$ cat src/rtl/change_dispenser.sv
`timescale 1ns/1ps
// change_dispenser
//   Pays out a requested change amount as a paced sequence of single coins
//   (200/100/50/20/10 cents, largest affordable first) over a valid/ready
//   handshake. It tracks a saturating per-denomination inventory and reports
//   any amount it could not pay as a shortfall.
//
// Ports
//   clk, rst        : clock (rising edge), synchronous active-high reset
//   req_valid/ready : change request handshake; req_ready is high only in IDLE
//   req_amount      : requested change in cents
//   busy            : controller not idle
//   coin_valid/value: coin presented to the hopper (value 0 when not valid)
//   coin_ready      : hopper accepts the presented coin
//   refill*         : add refill_count coins to denomination refill_sel (0..4)
//   done            : one-cycle pulse when a request finishes
//   shortfall       : undelivered cents, held until the next accepted request
//   inv_empty       : bit i set when inventory i is zero
module change_dispenser #(
    parameter int COIN_GAP = 2,
    parameter int INV_INIT = 8,
    parameter int INV_W    = 8
) (
    input  logic             clk,
    input  logic             rst,
    input  logic             req_valid,
    input  logic [15:0]      req_amount,
    output logic             req_ready,
    output logic             busy,
    output logic             coin_valid,
    output logic [15:0]      coin_value,
    input  logic             coin_ready,
    input  logic             refill,
    input  logic [2:0]       refill_sel,
    input  logic [INV_W-1:0] refill_count,
    output logic             done,
    output logic [15:0]      shortfall,
    output logic [4:0]       inv_empty
);

    localparam int GW = (COIN_GAP > 1) ? $clog2(COIN_GAP) : 1;

    typedef enum logic [2:0] {
        S_IDLE,
        S_SELECT,
        S_PRESENT,
        S_GAP,
        S_DONE
    } state_t;

    state_t           r_state;
    logic [15:0]      r_rem;
    logic [INV_W-1:0] r_inv [5];
    logic [2:0]       r_idx;
    logic [GW-1:0]    r_gap;

    logic             w_found;
    logic [2:0]       w_pick;
    logic             w_hs;
    logic [15:0]      w_rem_after;
    logic [INV_W:0]   w_sum     [5];
    logic [INV_W-1:0] w_inv_nxt [5];

    function automatic logic [15:0] denom(input logic [2:0] idx);
        case (idx)
            3'd0:    denom = 16'd10;
            3'd1:    denom = 16'd20;
            3'd2:    denom = 16'd50;
            3'd3:    denom = 16'd100;
            3'd4:    denom = 16'd200;
            default: denom = 16'd0;
        endcase
    endfunction

    assign req_ready   = (r_state == S_IDLE);
    assign busy        = (r_state != S_IDLE);
    assign w_hs        = (r_state == S_PRESENT) && coin_ready;
    assign w_rem_after = r_rem - coin_value;

    // Ascending scan: the last qualifying index is the largest coin.
    always_comb begin
        w_found = 1'b0;
        w_pick  = '0;
        for (int unsigned i = 0; i < 5; i++) begin
            if (r_inv[i] != '0 && denom(3'(i)) <= r_rem) begin
                w_found = 1'b1;
                w_pick  = 3'(i);
            end
        end
    end

    // One extra bit catches overflow; refill and dispense on the same edge
    // combine to +count-1 before saturating.
    always_comb begin
        for (int unsigned i = 0; i < 5; i++) begin
            w_sum[i] = {1'b0, r_inv[i]};
            if (refill && refill_sel == 3'(i))
                w_sum[i] = w_sum[i] + {1'b0, refill_count};
            if (w_hs && r_idx == 3'(i))
                w_sum[i] = w_sum[i] - (INV_W+1)'(1);
            w_inv_nxt[i] = w_sum[i][INV_W] ? '1 : w_sum[i][INV_W-1:0];
        end
    end

    always_comb begin
        inv_empty = '0;
        for (int unsigned i = 0; i < 5; i++)
            inv_empty[i] = (r_inv[i] == '0);
    end

    always_ff @(posedge clk) begin
        if (rst) begin
            r_state    <= S_IDLE;
            r_rem      <= '0;
            r_idx      <= '0;
            r_gap      <= '0;
            coin_valid <= 1'b0;
            coin_value <= '0;
            done       <= 1'b0;
            shortfall  <= '0;
            for (int unsigned i = 0; i < 5; i++)
                r_inv[i] <= INV_W'(INV_INIT);
        end else begin
            done <= 1'b0;
            for (int unsigned i = 0; i < 5; i++)
                r_inv[i] <= w_inv_nxt[i];

            case (r_state)
                S_IDLE: begin
                    if (req_valid) begin
                        r_rem     <= req_amount;
                        shortfall <= '0;
                        r_state   <= (req_amount == '0) ? S_DONE : S_SELECT;
                    end
                end
                S_SELECT: begin
                    if (w_found) begin
                        coin_valid <= 1'b1;
                        coin_value <= denom(w_pick);
                        r_idx      <= w_pick;
                        r_state    <= S_PRESENT;
                    end else begin
                        r_state <= S_DONE;
                    end
                end
                S_PRESENT: begin
                    if (coin_ready) begin
                        r_rem      <= w_rem_after;
                        coin_valid <= 1'b0;
                        coin_value <= '0;
                        r_gap      <= '0;
                        if (w_rem_after == '0)
                            r_state <= S_DONE;
                        else if (COIN_GAP > 0)
                            r_state <= S_GAP;
                        else
                            r_state <= S_SELECT;
                    end
                end
                S_GAP: begin
                    if (r_gap == GW'(COIN_GAP - 1)) begin
                        r_gap   <= '0;
                        r_state <= S_SELECT;
                    end else begin
                        r_gap <= r_gap + GW'(1);
                    end
                end
                S_DONE: begin
                    // Whatever is left unpaid (including a sub-10 residue) is the shortfall.
                    done      <= 1'b1;
                    shortfall <= r_rem;
                    r_state   <= S_IDLE;
                end
                default: r_state <= S_IDLE;
            endcase
        end
    end

endmodule

$ cat config.mk
export PLATFORM = ihp-sg13g2
export DESIGN_NAME = change_dispenser
export DESIGN_NICKNAME = d
export VERILOG_FILES = /design/src/rtl/change_dispenser.sv
export SDC_FILE = /design/constraint.sdc
export NUM_CORES = 1
export LEC_CHECK = 0
export ABC_CLOCK_PERIOD_IN_PS = 4650
export BUFFER_PORTS_ARGS = -buffer_cell sg13g2_buf_2
export CORE_ASPECT_RATIO = 1.25
export CORE_MARGIN = 20
export CORE_UTILIZATION = 47
export CTS_CLUSTER_SIZE = 5
export DETAILED_ROUTE_END_ITERATION = 8
export PLACE_DENSITY = 0.62
export SYNTH_ARGS = -nofsm -noshare
export SYNTH_HDL_FRONTEND = slang
export SYNTH_SLANG_ARGS = --single-unit
$ cat constraint.sdc
create_clock -name clk -period 4.65 [get_ports clk]
set_input_delay 1.395 -clock clk [delete_from_list [all_inputs] [get_ports clk]]
set_output_delay 1.395 -clock clk [all_outputs]
set_load 0.03 [all_outputs]
* Word-level counts from Yosys, hierarchy flattened
Memories as Yosys holds them, arrays and structs flattened.
Cells that the tools add are included.
** Cells by class
- Add/sub/neg operators :: 12
- $mul :: 0
- Divide/modulo/power cells :: 0
- Order comparisons :: 5
- Eq/ne operators :: 20
- Shift operators :: 0
- Multiplexer cells :: 54
- Bitwise logic cells :: 5
- Reductions and logical operators :: 43
** Operators with widths (count)
- 16-bit one-hot mux with 2 select lines :: 3
- 9-bit two-way mux :: 10
- 16-bit two-way mux :: 5
- 8-bit two-way mux :: 10
- 8-bit by 8-bit adder with 9-bit output :: 5
- 9-bit by 1-bit subtractor with 9-bit output (second input constant) :: 5
- 8-bit logical NOT :: 5
- 8-bit one-hot mux with 5 select lines :: 1
- 8-bit nonzero test :: 5
- 16-bit logical NOT :: 2
- 3-bit two-way mux :: 9
- 3-bit by 2-bit == test with 1-bit output (second input constant) :: 8
- 4-bit by 16-bit less-or-equal comparator with 1-bit output (first input constant) :: 1
- 5-bit by 16-bit less-or-equal comparator with 1-bit output (first input constant) :: 1
- 6-bit by 16-bit less-or-equal comparator with 1-bit output (first input constant) :: 1
- 7-bit by 16-bit less-or-equal comparator with 1-bit output (first input constant) :: 1
- 8-bit by 16-bit less-or-equal comparator with 1-bit output (first input constant) :: 1
- 1-bit logical AND :: 16
- 16-bit subtractor :: 1
- 1-bit two-way mux :: 13
- 3-bit by 1-bit == test with 1-bit output (second input constant) :: 4
- 3-bit == test (second input constant) :: 4
- 3-bit logical NOT :: 4
- 3-bit one-hot mux with 4 select lines :: 1
- 8 further kinds :: 23
** Word-level totals
- Register bits after elaboration :: 57
- Bits in latches :: 0
- Bits in writable memories :: 40
- Memory bits (read-only) :: 0
- Input bits :: 32
- Output and inout port bits :: 41
- Logic and storage cells :: 148
- Memories :: 1
** Memories
- r_inv :: depth 5, bits a word 8, rd ports 5, clocked after Yosys merged registers in 0, wr ports 5, line 53 : logic [INV_W-1:0] r_inv [5];

* Longest topological paths before layout
Gate-level depths: netlist of run 1.
An unclocked memory read counts as a cell.
- Depth in word-level cells :: 11
- Gate-level depth with buffers :: 15
- Depth with buffers taken out :: 10

* Least setup slack after synthesis of run 1
OpenSTA, ideal clock, no wires.
- Kind :: in2reg
- From :: input refill_sel[2]
- To :: memory r_inv[0][3]
- Library setup time :: 0.126 ns
- Data arrival time :: 2.907 ns
- Required time :: 4.524 ns
- Slack :: 1.617 ns
- Stages on the path :: 12
- Path buffers :: 2
- Path through :: nand3b_1 > buf_2 > nor3_1 > xnor2_1 > and4_1 > and3_2 > nand4_1 > nor3_2 > a21oi_1 > o21ai_1 > buf_2 > nand3b_1
** RTL lines
- from (decl) :: line 34 : input logic [2:0] refill_sel,
- to (decl) :: line 53

==> reports/metrics.cfg, run 1 <==
[outcome]
status=complete, but fails checks
violations=fanout limit

[clock_network]
numCtsBuffers=17
cts.clk_slew.worst_paths_ps=30
cts_setup_buffers=0
cts_buffer_depth=2
cts_root_buf=buf_8
cts_resized=0
clkSinkCount=88
cts_tree=built
htree_levels=4
clock_latency_ps=300
hold_buffers=0

[placement]
dpl.hpwl_mm=22.26
gp_congestion=0.5187
place_area_um2=14030
port_buffers=63

[layout]
diodes=0
nNetsFinal=1170
regArea_um2=4311
design_area_um2=14830
drive_gt1_share_pct=7.955
fillCellCount=1595
syn2layout_area_growth_pct=12.47
multi_input_area_um2=7749

[die]
start_util_pct=48.67
nWellTaps=0
die_h_um=227.3
chipWidth_um=189.8
core_um2=27090
ios=73
die_area_um2=43130
num_rows=48

[worst_setup_path]
reg2reg_to=r_rem[12]
cp_max_fo=8
crit_required_ps=4810
critical_path_arrival_ps=3490
reg2reg_slack_ps=2410
worstSetupPathType=primary input to register
r2r_start=coin_value[1]
reg2regPathDepth=10
critPathLaunch=refill_count[0]
start_kind=primary input
crit_path_end_kind=register

[timing]
fin_crit_ps=3330
slew_headroom_pct=77.48
clock_skew_ps=4.642
worst_slew_pin_slew_ps=564.6
fin_tns_setup_ps=0
drv_slew=0
setup_viol=0
rsz0062_at_grt=no
hold_viol=0
fmax_ghz=0.3003
fin_crit_sh_pct=71.61
fanout_violations=1

[detailed_routing]
first_pass_iters=5
wl_mm=27.71
vias=7060
antenna_left=0
viasPerCell=6.171
wl_per_cell_um=24.22
drt_iter0_drc=369
drc=0

[min_path]
hold_end=shortfall[5]
hp-start=shortfall[5]
hold_class=register to register
hold-path-cell-count=2

[synth]
yosys.area.top_type=dfrbpq_1
seq_area_frac_synth_pct=32.70
postSynthAreaPerCell_um2=13.14
synth_area_leaders=dfrbpq_1 (33%), xnor2_1 (5.9%), o21ai_1 (5.8%)
syn_area_um2=13180
yosys.area.top_type_share_pct=32.70
synth_cell_type_count=37
syn_inst=1003
ys_seq_elements=88
ys_warn_count=2

[grt]
grt_pass1_wl_mm=43.37
grt_pass1_vias=6811
grt_start_max_net_pins=17
antenna_found_initial=0
track_usage_pct=8.686
gr-total-overflow=0

[power_and_ir_drop]
leakage_uw=0.8223
power.density_nw_per_um2=202.5
ir_worst_vdd_v=0.003960

[flow_run]
max_cap_viol_count=0

==> cell usage in the layout, fill, tap and decap left out, types with 24 or more instances in the layout <==
master and instances:
a21oi_1 79, xnor2_1 54, nand3_1 34, dfrbpq_1 88, nor2_1 88, buf_2 63, inv_1 63, nor4_1 27
tiehi 88, nor3_1 34, a221oi_1 24, o21ai_1 84, buf_1 55, xor2_1 25, nand2_1 87, a22oi_1 33
and2_1 32
==> logic make-up after synthesis <==
kind of cell	count (synthesis)	share of synthesized area [%]
xor gates and xnor gates	79	8.699
AOI/OAI and AO/OA	238	18.31
muxes	12	1.652
buffers and inverters	152	8.410
and+or+nand+nor	432	30.12
DFF	88	32.70
other	2	0.1101
==> critical path: stages <==
cell and delay [ps]:
buf_2 100, nand3b_1 240, nor3_1 220, xnor2_1 200
and4_1 220, and3_2 170, nand4_1 220, nor3_2 220
a21oi_1 110, o21ai_1 250, nand3b_1 140
==> state kept, by name, summed over array words and instances, names as in the netlist <==
name and count:
done 1, r_inv 40, coin_valid 1, shortfall 16
r_idx 3, r_state 3, r_rem 16, r_gap 1
coin_value 7
==> area by class of cell <==
class	count	share of cell area (%)
inverters	55	2.019
multi-input cells	761	52.26
clock inverters	8	0.2937
flip-flops and latches	88	29.07
tie cells	97	4.748
repair buffers	118	6.547
clock buffers	17	5.054
==> layer usage <==
layer	track usage, %	up-vias	routed length, um
Metal1	-	3705	-
Metal2	23.08	3192	15290
Metal3	12.86	161	11420
Metal4	0	2	974
Metal5	0	-	19
==> through the flow <==
step	hold WS (ps)	worst slack [ps]	total power (uW)	util (%)	instances
2_1_floorplan	286.6	1617	2004	-	1098
3_3_place_gp	288.7	1122	2224	51.82	1119
3_5_place_dp	291.1	1044	2226	51.82	1119
4_1_cts	300.4	1353	3013	54.74	1144
5_1_grt	317.8	1106	3164	54.74	1144
6_report	297.8	1320	3002	54.74	1144
==> synth_stat cells (all sizes together) <==
library cell,instances
nor4,29
xnor2,54
or3,18
nand2b,15
nor3,38
a221oi,24
dfrbpq,88
nor2,88
a22oi,33
nand4,16
tiehi,1
and4,5
inv,55
nand3b,12
and3,15
or2,19
buf,97
nor2b,16
and2,32
mux2,12
a21o,18
nand3,34
o21ai,84
tielo,1
a21oi,79
xor2,25
or4,6
nand2,89
==> where the power goes <==
part / switching, uW / internal, uW
registers: 102 / 1180
clock network: 253 / 520
logic: 580 / 364
total: 935 / 2070
==> worst max-delay path by stage <==
stage / end / slack [ps] / cells past startpoint
floorplan: r_inv[0][3] / 1620 / 12
global placement: r_inv[0][3] / 1120 / 11
detailed placement: r_inv[0][3] / 1040 / 11
CTS: r_inv[0][3] / 1350 / 11
global route: r_inv[0][3] / 1110 / 11
finish: r_inv[0][3] / 1320 / 11
No activity file was read; power rests on OpenSTA's default activity.
==> run 2: changes to the inputs <==
--- a/config.mk
+++ b/config.mk
@@ -5,14 +5,14 @@
 export SDC_FILE = /design/constraint.sdc
 export NUM_CORES = 1
 export LEC_CHECK = 0
-export ABC_CLOCK_PERIOD_IN_PS = 4650
+export ABC_CLOCK_PERIOD_IN_PS = 3000
 export BUFFER_PORTS_ARGS = -buffer_cell sg13g2_buf_2
 export CORE_ASPECT_RATIO = 1.25
 export CORE_MARGIN = 20
 export CORE_UTILIZATION = 47
 export CTS_CLUSTER_SIZE = 5
 export DETAILED_ROUTE_END_ITERATION = 8
-export PLACE_DENSITY = 0.62
+export PLACE_DENSITY = 0.64
 export SYNTH_ARGS = -nofsm -noshare
 export SYNTH_HDL_FRONTEND = slang
 export SYNTH_SLANG_ARGS = --single-unit
==> constraint.sdc (replaced) <==
create_clock -name clk -period 3 [get_ports clk]
set_input_delay 0.9 -clock clk [delete_from_list [all_inputs] [get_ports clk]]
set_output_delay 0.9 -clock clk [all_outputs]
set_load 0.03 [all_outputs]
==> run 2 against run 1 <==
Net effect: the flow still finishes with violations (fanout limit); hold slack gained 2.4 ps; count of clock-buffer cells in the layout is the same; first-iteration DRC count grew 17%; utilization grew 0.31 points; via count grew 0.64%; cell area grew 0.56%; largest cell class unchanged; highest routed layer is now Metal4.
==> reports/metrics.cfg, run 2 (synthesized netlist as in run 1, its figures left out) <==
[placement]
dp.cells=1128
dpl.hpwl_mm=22.02
gp_congestion=0.5189
port_buffers=63

[power_and_ir_drop]
power.density_nw_per_um2=313.1
p_clk_share_pct=26.1
leakage_uw=0.8169
p_total_uw=4669
power_frac_seq_pct=42.6
p_comb_share_pct=31.3
netSwitchingFraction_pct=31.31
ir_worst_vdd_v=0.004304
p_int_uw=3206
power.switching_uw=1462

[layout]
regMostFlops=r_inv
syn2layout_area_growth_pct=13.10
largest_reg_flops=40
final_cell_mix=nor2_1 (88), dfrbpq_1 (88), tiehi (88)
diodes=0
drive_gt1_share_pct=8.760
final_util_pct=55.05
reg_top3=r_inv (40), r_rem (16), shortfall (16)
nNetsFinal=1179
stdcell_count=1153

[clock_network]
cts_tree=built
clkSinkCount=88
cts_buffer_depth=2
cts_root_buf=buf_8
cts_resized=0
htree_levels=4
numCtsBuffers=17
clock_latency_ps=310
hold_buffers=0
cts.clk_slew.worst_paths_ps=30
cts_setup_buffers=0

[timing]
slew_headroom_pct=68.51
fin_tns_setup_ps=0
worst_slew_pin_slew_ps=789.6
drv_slew=0
setup_viol=0
fmax_ghz=0.3853
whs_ps=300.2
fanout_violations=1
fin_crit_ps=2595
rsz0062_at_grt=no
clock_skew_ps=15.22
fin_crit_sh_pct=86.50
hold_viol=0

[grt]
gr-total-overflow=0
track_usage_pct=8.675
grt_start_max_net_pins=17
grt_pass1_wl_mm=43.57
antenna_found_initial=0
grt_pass1_vias=6784

[outcome]
status=complete, but fails checks
violations=fanout limit

[detailed_routing]
wl_metal2_mm=14.81
first_pass_iters=4
wl_metal3_mm=11.51
viasPerCell=6.162
wl_per_cell_um=23.91
wl_mm=27.57
drc=0
antenna_left=0
drt_iter0_drc=430
wl_metal4_mm=1.248
vias=7105

[die]
ios=73
die_area_um2=43130
nWellTaps=0
core_um2=27090
die_h_um=227.3
num_rows=48
start_util_pct=48.67
chipWidth_um=189.8

[min_path]
hold-path-cell-count=2
hold_class=register to register

[worst_setup_path]
reg2regPathDepth=10
start_kind=primary input
cp_max_fo=7
crit_required_ps=3170
crit_path_end_kind=register
critical_path_arrival_ps=2770
worstSetupPathType=primary input to register

[flow_run]
max_cap_viol_count=0

run 2: per-layer routing:
layer | part of all wire, % | track usage [%]
Metal4 | 4.5 | 0.01037
Metal3 | 42 | 12.77
Metal5 | 0 | 0
Metal2 | 54 | 23.14
run 2: per-stage QoR:
step	area, um2	worst slack [ps]
3_3_place_gp	14120	158.7
5_1_grt	14910	153.5
3_5_place_dp	14120	121.6
2_1_floorplan	13870	462.1
6_report	14910	404.9
4_1_cts	14910	435.9
run 2: area by class of cell:
| cell class | count | area, um2 |
|---|---|---|
| Sequential cell | 88 | 4311 |
| Multi-Input combinational cell | 761 | 7749 |
| Clock buffer | 17 | 749.3 |
| Tie cell | 97 | 704.0 |
| Timing Repair Buffer | 127 | 1054 |
| Inverter | 55 | 299.4 |
| Fill cell | 1608 | 12170 |
| Clock inverter | 8 | 43.55 |
run 2: power by group through the flow:
stage                     combinational, uW  clock, uW  sequential, uW
after CTS                              1450       1240            1990
after global placement                 1440          0            2000
after global routing                   1630       1280            2010
final                                  1460       1220            1990
after floorplan                        1160          0            1940
after detailed placement               1440          0            2000
run 2: final timing paths:
path                                      start       endpoint  slack [ps]
worst max-delay path            refill_count[1]   r_inv[0][35]         400
worst min-delay path              shortfall[13]  shortfall[13]         300
worst max register to register    coin_value[1]      r_rem[12]         730
worst min register to register    shortfall[13]  shortfall[13]         300
run 2: worst max-delay path, stage by stage:
cell	delay, ps
buf_2	90
inv_1	130
a21oi_1	120
a221oi_1	410
or3_1	210
nand4_1	110
or2_1	190
nor4_1	190
nor3_1	90
a22oi_1	230
nand3b_1	120
